## config.mk

```make
export PLATFORM = ihp-sg13g2
export DESIGN_NAME = lp_proc_flat
export DESIGN_NICKNAME = d
export VERILOG_FILES = /design/src/rtl/phold_pkg.sv /design/src/rtl/lp_proc_if.sv /design/src/rtl/lp_delay_cnt.sv /design/src/rtl/lp_proc.sv /design/src/flat_wrapper.sv
export SDC_FILE = /design/constraint.sdc
export NUM_CORES = 1
export LEC_CHECK = 0
export ABC_CLOCK_PERIOD_IN_PS = 2330
export BUFFER_PORTS_ARGS = -buffer_cell sg13g2_buf_4
export CAP_MARGIN = 20
export CORE_MARGIN = 17
export CORE_UTILIZATION = 54
export CTS_CLUSTER_DIAMETER = 80
export DETAILED_ROUTE_END_ITERATION = 6
export MAX_ROUTING_LAYER = Metal4
export PLACE_DENSITY = 0.82
export SLEW_MARGIN = 10
export SYNTH_ARGS = -nofsm -noshare
export SYNTH_HDL_FRONTEND = slang
export SYNTH_SLANG_ARGS = --single-unit
```

## constraint.sdc

```tcl
create_clock -name clk -period 2.33 [get_ports clk]
set_input_delay 0.1165 -clock clk [delete_from_list [all_inputs] [get_ports clk]]
set_output_delay 0.1165 -clock clk [all_outputs]
set_load 0.01 [all_outputs]
```

## src/rtl/phold_pkg.sv

```systemverilog
// Shared types and widths for the PHOLD logical-process core.
package phold_pkg;

  localparam int TIME_W = 16;  // event timestamp width
  localparam int LP_W   = 3;   // logical-process id width
  localparam int RND_W  = 8;   // shared PRNG width
  localparam int GVT_W  = 14;  // global virtual time width
  localparam int CNT_W  = 2;   // processing-delay counter width

  typedef enum logic [1:0] {
    ST_IDLE = 2'd0,
    ST_PROC = 2'd1,
    ST_SEND = 2'd2
  } state_e;

  // Timestamp for the generated event: base + random offset + increment,
  // clamped to the largest representable time instead of wrapping.
  function automatic logic [TIME_W-1:0] sat_time(input logic [TIME_W-1:0] base,
                                                 input logic [RND_W-1:0]  rnd,
                                                 input logic [TIME_W-1:0] inc);
    logic [TIME_W+1:0] sum;
    sum = {2'b00, base} + {{(TIME_W + 2 - RND_W){1'b0}}, rnd} + {2'b00, inc};
    return (sum[TIME_W+1:TIME_W] != 2'b00) ? {TIME_W{1'b1}} : sum[TIME_W-1:0];
  endfunction

endpackage

```

## src/rtl/lp_proc_if.sv

```systemverilog
// Dispatcher <-> logical-process event bus. The core is the slave side.
interface lp_proc_if;
  import phold_pkg::*;

  logic              event_valid;
  logic [LP_W-1:0]   event_id;
  logic [TIME_W-1:0] event_time;
  logic [GVT_W-1:0]  global_time;
  logic [RND_W-1:0]  random_in;
  logic [TIME_W-1:0] new_event_time;
  logic [LP_W-1:0]   new_event_target;
  logic              new_event_ready;
  logic              ack;
  logic              ready;

  modport slave (
    input  event_valid, event_id, event_time, global_time, random_in, ack,
    output new_event_time, new_event_target, new_event_ready, ready
  );

  modport master (
    output event_valid, event_id, event_time, global_time, random_in, ack,
    input  new_event_time, new_event_target, new_event_ready, ready
  );
endinterface

```

## src/rtl/lp_delay_cnt.sv

```systemverilog
// 2-bit processing-delay counter: load, decrement toward zero, zero flag.
module lp_delay_cnt
  import phold_pkg::*;
(
  input  logic             clk,
  input  logic             rst_n,
  input  logic             load_i,
  input  logic [CNT_W-1:0] load_val_i,
  input  logic             dec_i,
  output logic             zero_o
);

  logic [CNT_W-1:0] cnt_q, cnt_d;

  // Next count: load has priority, decrement stops at zero.
  always_comb begin
    // NOTE: default assignment first so no path leaves cnt_d unassigned (no latch).
    cnt_d = cnt_q;
    if (load_i) begin
      cnt_d = load_val_i;
    end else if (dec_i && (cnt_q != '0)) begin
      cnt_d = cnt_q - 1'b1;
    end
  end

  // Counter register.
  always_ff @(posedge clk or negedge rst_n) begin
    // NOTE: non-blocking assignments for state so every flop samples pre-edge values.
    if (!rst_n) cnt_q <= '0;
    else        cnt_q <= cnt_d;
  end

  assign zero_o = (cnt_q == '0);

endmodule

```

## src/rtl/lp_proc.sv

```systemverilog
// PHOLD logical-process core: accept an event, wait a random 1..4 cycles,
// then offer one generated event until the dispatcher acknowledges it.
// Build option: define LP_LOOKAHEAD_EN to use LOOKAHEAD as the minimum
// timestamp increment; otherwise the increment is 1.
module lp_proc
  import phold_pkg::*;
#(
  parameter int LOOKAHEAD = 8
) (
  input  logic       clk,
  input  logic       rst_n,
  lp_proc_if.slave   bus
);

  if (LOOKAHEAD < 1 || LOOKAHEAD > 65535) begin : g_bad_lookahead
    $error("lp_proc: LOOKAHEAD must be in 1..65535");
  end

`ifdef LP_LOOKAHEAD_EN
  localparam logic [TIME_W-1:0] INC = TIME_W'(LOOKAHEAD);
`else
  localparam logic [TIME_W-1:0] INC = 16'd1;
`endif

  state_e            state_q, state_d;
  logic [LP_W-1:0]   ev_id_q, ev_id_d;
  logic [TIME_W-1:0] ev_time_q, ev_time_d;
  logic [TIME_W-1:0] new_time_q, new_time_d;
  logic [LP_W-1:0]   new_tgt_q, new_tgt_d;
  logic              accept, cnt_zero, proc_done;

  assign accept    = (state_q == ST_IDLE) && bus.event_valid;
  assign proc_done = (state_q == ST_PROC) && cnt_zero;

  lp_delay_cnt u_delay_cnt (
    .clk        (clk),
    .rst_n      (rst_n),
    .load_i     (accept),
    .load_val_i (bus.random_in[CNT_W-1:0]),
    .dec_i      (state_q == ST_PROC),
    .zero_o     (cnt_zero)
  );

  // State register.
  always_ff @(posedge clk or negedge rst_n) begin
    if (!rst_n) state_q <= ST_IDLE;
    else        state_q <= state_d;
  end

  // Next-state logic; event_valid only matters in IDLE, ack only in SEND.
  always_comb begin
    state_d = state_q;
    unique case (state_q)
      ST_IDLE: if (bus.event_valid) state_d = ST_PROC;
      ST_PROC: if (cnt_zero)        state_d = ST_SEND;
      ST_SEND: if (bus.ack)         state_d = ST_IDLE;
      default:                      state_d = ST_IDLE;
    endcase
  end

  // Moore outputs decoded from the current state.
  always_comb begin
    bus.ready           = 1'b0;
    bus.new_event_ready = 1'b0;
    unique case (state_q)
      ST_IDLE: bus.ready           = 1'b1;
      ST_SEND: bus.new_event_ready = 1'b1;
      default: ;
    endcase
  end

  // Datapath next values: latch on accept, compute the new event on PROC exit.
  always_comb begin
    ev_id_d    = ev_id_q;
    ev_time_d  = ev_time_q;
    new_time_d = new_time_q;
    new_tgt_d  = new_tgt_q;
    if (accept) begin
      ev_id_d   = bus.event_id;
      ev_time_d = bus.event_time;
    end
    if (proc_done) begin
      new_time_d = sat_time(ev_time_q, bus.random_in, INC);
      new_tgt_d  = bus.random_in[RND_W-1 -: LP_W] ^ ev_id_q;
    end
  end

  // Datapath registers; cleared on reset so the outputs read 0 afterwards.
  always_ff @(posedge clk or negedge rst_n) begin
    if (!rst_n) begin
      ev_id_q    <= '0;
      ev_time_q  <= '0;
      new_time_q <= '0;
      new_tgt_q  <= '0;
    end else begin
      ev_id_q    <= ev_id_d;
      ev_time_q  <= ev_time_d;
      new_time_q <= new_time_d;
      new_tgt_q  <= new_tgt_d;
    end
  end

  assign bus.new_event_time   = new_time_q;
  assign bus.new_event_target = new_tgt_q;

endmodule

```

## src/flat_wrapper.sv

```systemverilog
// flat-port wrapper written by rule: the top's interface ports become plain ports
module lp_proc_flat import phold_pkg::*;
#(
  parameter int LOOKAHEAD = 8
)
  (clk, rst_n, bus_event_valid, bus_event_id, bus_event_time, bus_global_time, bus_random_in, bus_ack, bus_new_event_time, bus_new_event_target, bus_new_event_ready, bus_ready);
  lp_proc_if bus_i ();
  input  logic clk;
  input  logic rst_n;
  input wire logic [$bits(bus_i.event_valid)-1:0] bus_event_valid;
  input wire logic [$bits(bus_i.event_id)-1:0] bus_event_id;
  input wire logic [$bits(bus_i.event_time)-1:0] bus_event_time;
  input wire logic [$bits(bus_i.global_time)-1:0] bus_global_time;
  input wire logic [$bits(bus_i.random_in)-1:0] bus_random_in;
  input wire logic [$bits(bus_i.ack)-1:0] bus_ack;
  output wire logic [$bits(bus_i.new_event_time)-1:0] bus_new_event_time;
  output wire logic [$bits(bus_i.new_event_target)-1:0] bus_new_event_target;
  output wire logic [$bits(bus_i.new_event_ready)-1:0] bus_new_event_ready;
  output wire logic [$bits(bus_i.ready)-1:0] bus_ready;
  assign bus_i.event_valid = bus_event_valid;
  assign bus_i.event_id = bus_event_id;
  assign bus_i.event_time = bus_event_time;
  assign bus_i.global_time = bus_global_time;
  assign bus_i.random_in = bus_random_in;
  assign bus_i.ack = bus_ack;
  assign bus_new_event_time = bus_i.new_event_time;
  assign bus_new_event_target = bus_i.new_event_target;
  assign bus_new_event_ready = bus_i.new_event_ready;
  assign bus_ready = bus_i.ready;
  lp_proc #(.LOOKAHEAD(LOOKAHEAD)) u_core (.clk(clk), .rst_n(rst_n), .bus(bus_i));
endmodule
```

* After elaboration in Yosys (flattened, before gate mapping)
Cells that the tools add are included.
Storage, ports and cells: bits of input ports 45, word-level logic and storage cells 33, bits in registers 42
Operators by class: add/subtract/negate cells 3, multiplexer cells 9, bitwise logic cells 1, reduce and logical (&&, ||, !) cells 9, equality and inequality tests 5
Operator list (count):
- adder 18 x 1 -> 18 bit, second input constant | 1
- adder 16 x 8 -> 17 bit | 1
- 2-to-1 mux 16 bit | 1
- 2-to-1 mux 2 bit | 5
- one-hot mux 2 bit (3 select lines) | 1
- nonzero test 2 bit | 3
- zero test 2 bit | 2
- inequality test 2 bit, second input constant | 2
- logical AND 1 bit | 3
- AND reduction 3 bit | 1
- XOR 3 bit | 1
- equality test 2 x 1 -> 1 bit, second input constant | 1
- equality test 2 bit, second input constant | 1
- 2-to-1 mux 1 bit | 2
- inequality test 2 x 1 -> 1 bit, second input constant | 1
- subtractor 2 x 1 -> 2 bit, second input constant | 1

* Longest topological paths before layout
Gate-level depths: netlist of the first run.
word-level depth 4, mapped depth 11, mapped depth without buffers 9

* Hierarchy
Synthesis of the first run repeated with hierarchy kept, for this count alone.
Unflattened totals: cells, all modules 213, area, all modules 3877.0 um2
By module, submodules not included:
- lp_proc | instances 1, area each 3701.0 um2, cells an instance 202, sequential area each 1959.6 um2
- lp_delay_cnt | instances 1, area each 176.0 um2, cells an instance 11, sequential area each 98.0 um2

* Worst setup path after synthesis of the first run
No wires, ideal clock.
kind flip-flop to flip-flop, start point register u_core.ev_time_q[1], end point register u_core.new_time_q[10] (netlist: u_core.bus.new_event_time[10]), required time 2201 ps, buffers on the path 1, library setup time 129 ps, period minus slack after synthesis 1654 ps, arrival 1525 ps, slack 676 ps, cell stages (with the launch flop) 11, cell sequence dfrbpq_1 xor2_1 nand3b_1 nand2b_1 a21oi_2 or4_1 nand4_1 buf_4 nor4_2 nor2_2 a22oi_1
Between the ends: longest elaborated chain between the ends 4
Ends and longest elaborated chain:
- start, declared | line lp_proc.sv:27 | logic [TIME_W-1:0] ev_time_q, ev_time_d;
- start signal, assigned | line lp_proc.sv:97 | ev_time_q <= ev_time_d;
- adder 16 x 8 -> 17 bit * | line phold_pkg.sv:22 | sum = {2'b00, base} + {{(TIME_W + 2 - RND_W){1'b0}}, rnd} + {2'b00, inc};
- adder 18 x 1 -> 18 bit * | line phold_pkg.sv:22
- nonzero test 2 bit | line phold_pkg.sv:23 | return (sum[TIME_W+1:TIME_W] != 2'b00) ? {TIME_W{1'b1}} : sum[TIME_W-1:0];
- 2-to-1 mux 16 bit * | line phold_pkg.sv:23
- end signal, assigned | line lp_proc.sv:98 | new_time_q <= new_time_d;
- end, declared | line lp_proc.sv:28 | logic [TIME_W-1:0] new_time_q, new_time_d;
Mark *: on every way between the ends. The rest lies on a longest branch, timed or not. A chain may end at the register's enable or synchronous reset.

* Worst setup path after layout of the first run
start point register u_core.ev_time_q[0], end point register u_core.new_time_q[4] (netlist: u_core.bus.new_event_time[4])
Same word-level chain as after synthesis.

==> results.cfg, run 1 <==
[final_layout]
layout.cells.non_filler = 321
finalNetCount = 362
drive_gt1_frac = 0.206
area_delta_synth_final_pct = 21.5
fin_util = 0.703
finalInstanceArea_mm2 = 0.00513
num-fill-cells = 351
diodes = 0

[placement]
place_ws_ns = 0.380
dp_hpwl_mm = 6.11
port_buffers = 51
place_area_mm2 = 0.00497
globalplace.congestion = 0.653
dp_cells = 306

[routing]
route.antenna.remaining_nets = 0
totalWireLength_mm = 7.51
routed-wl-metal3_mm = 3.27
drc = 0
first_pass_iters = 4
num_vias = 1873
wl_metal4_um = 303
wl_metal2_mm = 3.94
drt_first_iter_violations = 164
routed_via_density = 5.83
wl_per_cell_um = 23.4

[clock_network]
htree_levels = 3
post-cts-setup-buffers = 0
clock-sinks = 42
post_cts_resized = 0
clockBufferDepth = 2
cts_tree = built
cts_hold_buf = 0
clk_pin_slew_ns = 0.04
numCtsBuffers = 9
clk_latency_ns = 0.23
root_buffer = buf_4

[synthesis]
syn_nets = 291
ys_seq_area_frac = 0.487
netlist_instances = 246
avgSynthCellArea_um2 = 17.2
ys_warn_count = 1
synth_cell_types = 32
ys_ff_latch = 42
syn_area_mm2 = 0.00423

[floorplan]
fp.dieH_um = 122
initial_core_util = 0.578
die_w_um = 122
core_area_mm2 = 0.00730
die_area_mm2 = 0.0150
nWellTaps = 0
pin_count = 66
rows = 22

[power]
ir_worst_vdd_v = 0.00380
p_total_mw = 3.13
power_leakage_nw = 169
power.density_mw_per_mm2 = 610

[worst_setup_path]
critPathMaxStageDelay_ns = 0.28
path_cells = a21o_1 -> a221oi_1 -> nand2b_1 -> o21ai_1 -> or4_1 -> nand4_1 -> nor4_2 -> buf_1 -> nor3_1 -> a21oi_1
start_kind = register
cp_max_fo = 8
critical_path_class = reg -> reg
crit_path_end_kind = register
required_ns = 2.43
path_delay_family = simple AND/OR/NAND/NOR gates
arrival_ns = 2.07
path_buf_inv = 1
critPathSlowestCell = dfrbpq_1

[global_routing]
antenna_found_initial = 0
grt_start_max_net_pins = 9
grtUsageTotal = 0.101
overflow = 0
grt_pass1_vias = 1989
grt_pass1_wl_mm = 12.3

[sta]
relSlewSlack = 0.790
finalClockSkew_ns = 0.00524
max_freq_mhz = 509
final_hold_viol_count = 0
min_period_over_period = 0.844
setup_tns_ns = 0
setup-violations-final = 0
drv_fanout = 0
fin_ws_ns = 0.365
worstMarginPinSlew_ns = 0.526
maxSlewViolCount = 0
period_needed_ns = 1.97
rsz0062_at_grt = false
timing.hold.ws_ns = 0.0507

[outcome]
status = complete, no violations

[worst_hold_path]
min_path_type = in -> reg

[run]
cap_violations = 0
state kept, by name, indices dropped and copies added, names as in the netlist:
signal / cells
u_core.bus.new_event_time: 16
u_core.ev_time_q: 16
u_core.bus.new_event_target: 3
u_core.ev_id_q: 3
u_core.state_q: 2
u_core.u_delay_cnt.cnt_q: 2
cell usage in the layout, fill, tap and decap left out, drive strengths merged, types with 8 or more instances in the layout:
cell type	n
buf	79
dfrbpq	42
inv	27
xnor2	20
o21ai	20
nor2	18
nor3	18
mux2	18
nand2	17
a21oi	12
a22oi	8
cell families after synthesis:
family / count (synthesis) / share of synthesized area
AO/OA/AOI/OAI: 47 / 0.112
XOR/XNOR: 25 / 0.0859
buffers and inverters: 31 / 0.0588
flip-flops: 42 / 0.487
multiplexers: 18 / 0.0777
AND/OR/NAND/NOR: 83 / 0.178
worst min-delay path: stages:
cell,delay [ns]
buf_4,0.06
nand2_1,0.03
o21ai_1,0.04
per-layer routing:
metal / GRT usage / vias up / part of all wire
Metal2: 0.190 / 814 / 0.52
Metal5: - / - / 0
Metal4: 0 / 0 / 0.040
Metal1: - / 1015 / -
Metal3: 0.110 / 44 / 0.44
synthesized netlist by cell type (all sizes together):
master  number  share of area
mux2        18          0.078
nor2        18          0.032
nor3        18          0.040
and2         1         0.0021
xnor2       20          0.069
a21oi       12          0.027
nand4        3         0.0077
buf         10          0.032
a221oi       2         0.0069
a22oi        8          0.021
inv         21          0.027
and3         1         0.0030
and4         1         0.0034
o21ai       20          0.043
dfrbpq      42           0.49
nand3b       4          0.012
xor2         5          0.017
nand2b       6          0.013
nand3        4         0.0086
or2          1         0.0021
nand2       17          0.029
nor2b        6          0.013
a21o         5          0.015
nor4         1         0.0052
or4          2         0.0069
power by group:
part	internal, mW	switching, mW	total (mW)
Clock	0.150	0.164	0.314
Combinational	0.637	0.532	1.17
Sequential	1.46	0.189	1.65
worst paths after layout:
path	cells past startpoint	to	slack (ns)	startpoint
max	10	u_core.bus.new_event_time[4]	0.36	u_core.ev_time_q[0]
min	3	u_core.ev_time_q[13]	0.05	bus_event_time[13]
max reg2reg	10	u_core.bus.new_event_time[4]	0.36	u_core.ev_time_q[0]
min reg2reg	2	u_core.bus.new_event_time[6]	0.29	u_core.bus.new_event_time[6]
max in group asynchronous	3	u_core.state_q[0]	1.82	rst_n
min in group asynchronous	1	u_core.ev_time_q[13]	0.09	rst_n
area by class of cell:
type                       count  area (µm²)  share of cell area
sequential                    42        2060               0.401
multi-input combinational    173        1920               0.374
timing repair buffer          70         878               0.171
clock buffer                   9         131              0.0255
inverter                      21         114              0.0223
clock inverter                 6        32.7             0.00636
Power figures use the tool's default switching activity.
==> run 2: changes to the inputs <==
--- a/config.mk
+++ b/config.mk
@@ -5,15 +5,15 @@
 export SDC_FILE = /design/constraint.sdc
 export NUM_CORES = 1
 export LEC_CHECK = 0
-export ABC_CLOCK_PERIOD_IN_PS = 2330
+export ABC_CLOCK_PERIOD_IN_PS = 1700
 export BUFFER_PORTS_ARGS = -buffer_cell sg13g2_buf_4
 export CAP_MARGIN = 20
 export CORE_MARGIN = 17
-export CORE_UTILIZATION = 54
+export CORE_UTILIZATION = 49
 export CTS_CLUSTER_DIAMETER = 80
 export DETAILED_ROUTE_END_ITERATION = 6
 export MAX_ROUTING_LAYER = Metal4
-export PLACE_DENSITY = 0.82
+export PLACE_DENSITY = 0.78
 export SLEW_MARGIN = 10
 export SYNTH_ARGS = -nofsm -noshare
 export SYNTH_HDL_FRONTEND = slang
==> constraint.sdc (replaced) <==
create_clock -name clk -period 1.7 [get_ports clk]
set_input_delay 0.085 -clock clk [delete_from_list [all_inputs] [get_ports clk]]
set_output_delay 0.085 -clock clk [all_outputs]
set_load 0.01 [all_outputs]
==> run 2 against run 1 <==
Against the previous run:
- fmax increased by 13%
- sequential power up 36%
- largest cell class unchanged
- critical endpoint is now u_core.bus.new_event_time[14]
- critical path depth rose by 2
- setup slack worse by 0.40 ns
- wire length up 5.5%
- clock power grew 40%
- the flow now finishes with violations (negative setup slack)
- combinational power grew 64%
==> results.cfg, run 2 (same netlist as run 1, synthesis figures left out) <==
[outcome]
status = complete, but fails checks
violations = negative setup slack

[sta]
max_freq_mhz = 577
min_period_over_period = 1.02
fin_ws_ns = -0.0329
maxSlewViolCount = 0
period_needed_ns = 1.73
timing.hold.ws_ns = 0.0177
setup-violations-final = 14
relSlewSlack = 0.893
worstMarginPinSlew_ns = 0.269
final_hold_viol_count = 0
finalClockSkew_ns = 0.00450
rsz0062_at_grt = true
drv_fanout = 0

[worst_setup_path]
endpoint = u_core.bus.new_event_time[14]
path_cells = buf_2 -> and3_2 -> a221oi_1 -> nand2b_1 -> o21ai_1 -> or4_1 -> nand4_1 -> buf_2 -> buf_2 -> nor3_2 -> mux2_1 -> mux2_1
r2r_end = u_core.bus.new_event_time[14]
cp_max_fo = 3
required_ns = 1.81
reg2reg_slack_ns = -0.03
r2r_cells = 12
start_kind = register
crit_start = u_core.ev_time_q[1]
critPathSlowestCell = dfrbpq_2
crit_path_end_kind = register
critical_path_class = reg -> reg
crit_top_cell = buf_2
arrival_ns = 1.85
critPathMaxStageDelay_ns = 0.20
r2r-start = u_core.ev_time_q[1]

[clock_network]
clock-sinks = 42
clk_pin_slew_ns = 0.05
cts_hold_buf = 0
clk_latency_ns = 0.23
numCtsBuffers = 9
htree_levels = 3
clockBufferDepth = 2
root_buffer = buf_4
cts_tree = built

[power]
p_total_mw = 4.61
power_leakage_nw = 213
ir_worst_vdd_v = 0.00706
power.density_mw_per_mm2 = 831

[routing]
first_pass_iters = 4
totalWireLength_mm = 7.92
num_vias = 1983
drc = 0
routed_via_density = 5.54
drt_first_iter_violations = 98
wl_per_cell_um = 22.1
route.antenna.remaining_nets = 0

[floorplan]
die_area_mm2 = 0.0161
initial_core_util = 0.505
fp.dieH_um = 127
die_w_um = 127
core_area_mm2 = 0.00836
nWellTaps = 0
pin_count = 66
rows = 24

[global_routing]
antenna_found_initial = 0
grtUsageTotal = 0.0944
overflow = 0
grt_start_max_net_pins = 9
grt_pass1_vias = 2034
grt_pass1_wl_mm = 12.1

[placement]
dp_hpwl_mm = 6.10
port_buffers = 51
globalplace.congestion = 0.602

[final_layout]
layout_common_cells = buf_4, buf_1, dfrbpq_1, inv_1
fin_util = 0.663
finalNetCount = 399
diodes = 0
final_common_cell = buf_4
drive_gt1_frac = 0.263
area_delta_synth_final_pct = 31.2

[worst_hold_path]
min_path_type = in -> reg

[run]
cap_violations = 0
-- run 2: worst max-delay path, delay by kind of cell, from the launching register on --
kind                   cells  cell delay (ns)
AOI/OAI and AO/OA          2             0.23
and+or+nand+nor            5             0.61
muxes                      2             0.30
DFF                        1             0.20
buffers and inverters      3             0.28
-- run 2: worst min-delay path by stage --
stage                      start                             end  slack, ns  depth (start not counted)
2_1_floorplan              rst_n  u_core.bus.new_event_target[0]       0.18                          0
3_3_place_gp   bus_event_time[9]             u_core.ev_time_q[9]       0.25                          3
3_5_place_dp   bus_event_time[9]             u_core.ev_time_q[9]       0.26                          3
4_1_cts        bus_event_time[9]             u_core.ev_time_q[9]      0.008                          3
5_1_grt        bus_event_time[9]             u_core.ev_time_q[9]     0.0003                          3
6_report       bus_event_time[9]             u_core.ev_time_q[9]       0.02                          3
-- run 2: through the flow --
stage	TNS (ns)	setup slack [ns]	area [µm²]	std cells
floorplan	0	0.0456	4230	246
global placement	0	0.0248	5170	330
detailed placement	-0.0569	-0.0362	5170	330
CTS	-0.0708	-0.0160	5430	355
global route	-1.99	-0.147	5540	358
finish	-0.228	-0.0329	5540	358
-- run 2: metal layers --
layer	GRT usage	vias up	wire length (µm)
Metal1	-	1091	-
Metal3	0.110	33	3360
Metal2	0.168	859	4410
Metal5	-	-	0
Metal4	0	0	152
-- run 2: power breakdown --
| group | total, mW | switching [mW] | internal, mW |
|---|---|---|---|
| Clock | 0.441 | 0.235 | 0.205 |
| Combinational | 1.92 | 0.871 | 1.05 |
| Sequential | 2.24 | 0.233 | 2.01 |
| Total | 4.61 | 1.34 | 3.27 |
-- run 2: layout make-up --
| type | count | area, µm² |
|---|---|---|
| Sequential cell | 42 | 2060 |
| Timing Repair Buffer | 107 | 1200 |
| Inverter | 21 | 114 |
| Fill cell | 422 | 2820 |
| Multi-Input combinational cell | 173 | 2000 |
| Clock inverter | 6 | 32.7 |
| Clock buffer | 9 | 131 |
-- run 2: repair_timing --
item	in CTS	in global routing
gates resized for setup	3	21
setup buffers	12	7
pin swaps	8	19
setup endpoints to repair	8	16
==> run 3: changes to the inputs <==
--- a/config.mk
+++ b/config.mk
@@ -8,12 +8,14 @@
 export ABC_CLOCK_PERIOD_IN_PS = 1700
 export BUFFER_PORTS_ARGS = -buffer_cell sg13g2_buf_4
 export CAP_MARGIN = 20
+export CELL_PAD_IN_SITES_DETAIL_PLACEMENT = 1
+export CELL_PAD_IN_SITES_GLOBAL_PLACEMENT = 2
 export CORE_MARGIN = 17
-export CORE_UTILIZATION = 49
+export CORE_UTILIZATION = 32
 export CTS_CLUSTER_DIAMETER = 80
 export DETAILED_ROUTE_END_ITERATION = 6
 export MAX_ROUTING_LAYER = Metal4
-export PLACE_DENSITY = 0.78
+export PLACE_DENSITY_LB_ADDON = 0.1
 export SLEW_MARGIN = 10
 export SYNTH_ARGS = -nofsm -noshare
 export SYNTH_HDL_FRONTEND = slang
==> run 3 against run 2 <==
Against the previous run:
- the run still ends with negative setup slack unresolved
- power about the same
- worst hold slack improved by 0.020 ns
- cell area grew 0.46%
- final cell count up 2.5%
- utilization down 22 points
- clock skew hardly changed
- critical path type unchanged
==> results.cfg, run 3 (same netlist as run 1, synthesis figures left out) <==
[sta]
period_needed_ns = 1.84
setup-violations-final = 14
relSlewSlack = 0.889
rsz0062_at_grt = true
final_hold_viol_count = 0
maxSlewViolCount = 0
min_period_over_period = 1.08
setup_tns_ns = -1.06
drv_fanout = 0
finalClockSkew_ns = 0.00483
worstMarginPinSlew_ns = 0.278
max_freq_mhz = 543
fin_ws_ns = -0.141

[floorplan]
core_area_mm2 = 0.0125
fp.dieH_um = 149
die_w_um = 149
die_area_mm2 = 0.0222
pin_count = 66
nWellTaps = 0
initial_core_util = 0.337
rows = 29

[routing]
drt_first_iter_violations = 117
drc = 0
routed_via_density = 5.52
route.antenna.remaining_nets = 0
num_vias = 2026
totalWireLength_mm = 8.93
first_pass_iters = 4
wl_per_cell_um = 24.3

[final_layout]
finalInstanceArea_mm2 = 0.00557
layout.cells.non_filler = 367
multi_input_area_mm2 = 0.00196
num-fill-cells = 896
diodes = 0
regArea_mm2 = 0.00206
layout_common_cells = buf_4, buf_1, dfrbpq_1, inv_1
final_common_cell = buf_4
drive_gt1_frac = 0.226
finalNetCount = 408
area_delta_synth_final_pct = 31.8

[clock_network]
htree_levels = 3
clk_latency_ns = 0.23
clockBufferDepth = 2
cts_tree = built
clk_pin_slew_ns = 0.05
clock-sinks = 42
root_buffer = buf_4
numCtsBuffers = 9

[worst_setup_path]
arrival_ns = 1.95
crit_path_end_kind = register
required_ns = 1.81
critical_path_class = reg -> reg
r2r_cells = 13
cp_max_fo = 5
start_kind = register

[placement]
dp_cells = 330
place_area_mm2 = 0.00517
globalplace.congestion = 0.585
port_buffers = 51
dp_hpwl_mm = 6.76
place_ws_ns = -0.171

[power]
p_total_mw = 4.61
power_leakage_nw = 431
power.density_mw_per_mm2 = 828
ir_worst_vdd_v = 0.00743

[global_routing]
grt_pass1_vias = 2193
grtUsageTotal = 0.0792
grt_start_max_net_pins = 9
grt_pass1_wl_mm = 14.0
overflow = 0
antenna_found_initial = 0

[outcome]
violations = negative setup slack
status = complete, but fails checks

[worst_hold_path]
holdPathStages = 2
min_path_type = in -> reg

[run]
cap_violations = 0
==> run 3: cell count changes in the layout (fill, tap and decap cells not counted), moves of 2 or more <==
| cell | delta |
|---|---|
| buf_2 | -2 |
| buf_1 | +9 |
| nor3_2 | -5 |
| nor3_1 | +5 |
| dlygate4sd3_1 | +3 |
==> run 3: report_power, final <==
| group | total [mW] | switching [mW] | internal (mW) |
|---|---|---|---|
| clock | 0.445 | 0.240 | 0.205 |
| sequential | 2.26 | 0.253 | 2.01 |
| combinational | 1.90 | 0.845 | 1.06 |
| total | 4.61 | 1.34 | 3.27 |
==> run 3: worst max-delay path, stage by stage (launching register included) <==
cell and delay [ns]:
dfrbpq_2 0.21, a21o_1 0.13, a221oi_1 0.08, buf_2 0.11
nand2b_1 0.10, o21ai_1 0.15, or4_1 0.13, nand4_1 0.20
buf_8 0.14, nor4_2 0.11, buf_2 0.15, buf_1 0.10
nor3_2 0.04, a21oi_1 0.06
==> run 3: worst paths after layout <==
| kind | from | slack, ns | end |
|---|---|---|---|
| setup / recovery | u_core.ev_time_q[0] | -0.14 | u_core.bus.new_event_time[5] |
| hold / removal | bus_event_time[4] | 0.04 | u_core.ev_time_q[4] |
| setup reg to reg | u_core.ev_time_q[0] | -0.14 | u_core.bus.new_event_time[5] |
| hold reg to reg | u_core.bus.new_event_target[2] | 0.29 | u_core.bus.new_event_target[2] |
| max in group asynchronous | rst_n | 1.04 | u_core.ev_time_q[11] |
| min in group asynchronous | rst_n | 0.06 | u_core.ev_time_q[4] |
==> run 3: layout make-up <==
cell class | count | share of cell area
clock buffer | 9 | 0.0235
multi-input combinational | 173 | 0.352
timing repair buffer | 116 | 0.228
sequential | 42 | 0.370
clock inverter | 6 | 0.00587
inverter | 21 | 0.0205
==> run 3: layer usage <==
metal   track usage  routed length [µm]
Metal3       0.0936                4080
Metal5            -                   0
Metal4            0                  28
Metal2        0.140                4830
==> run 3: metrics by stage <==
stage / utilization / hold WS, ns
detailed placement: 0.413 / 0.255
global placement: 0.413 / 0.249
global route: 0.445 / 0.00597
finish: 0.445 / 0.0375
floorplan: - / 0.181
CTS: 0.436 / 0.00264
==> run 3: timing repair <==
action / in CTS / in global routing
pin swaps: 8 / 9
setup endpoints to repair: 15 / 16
hold buffers: 1 / 2
resized for setup: 7 / 3
endpoints found under the hold margin: 1 / 2
setup buffers: 13 / 7
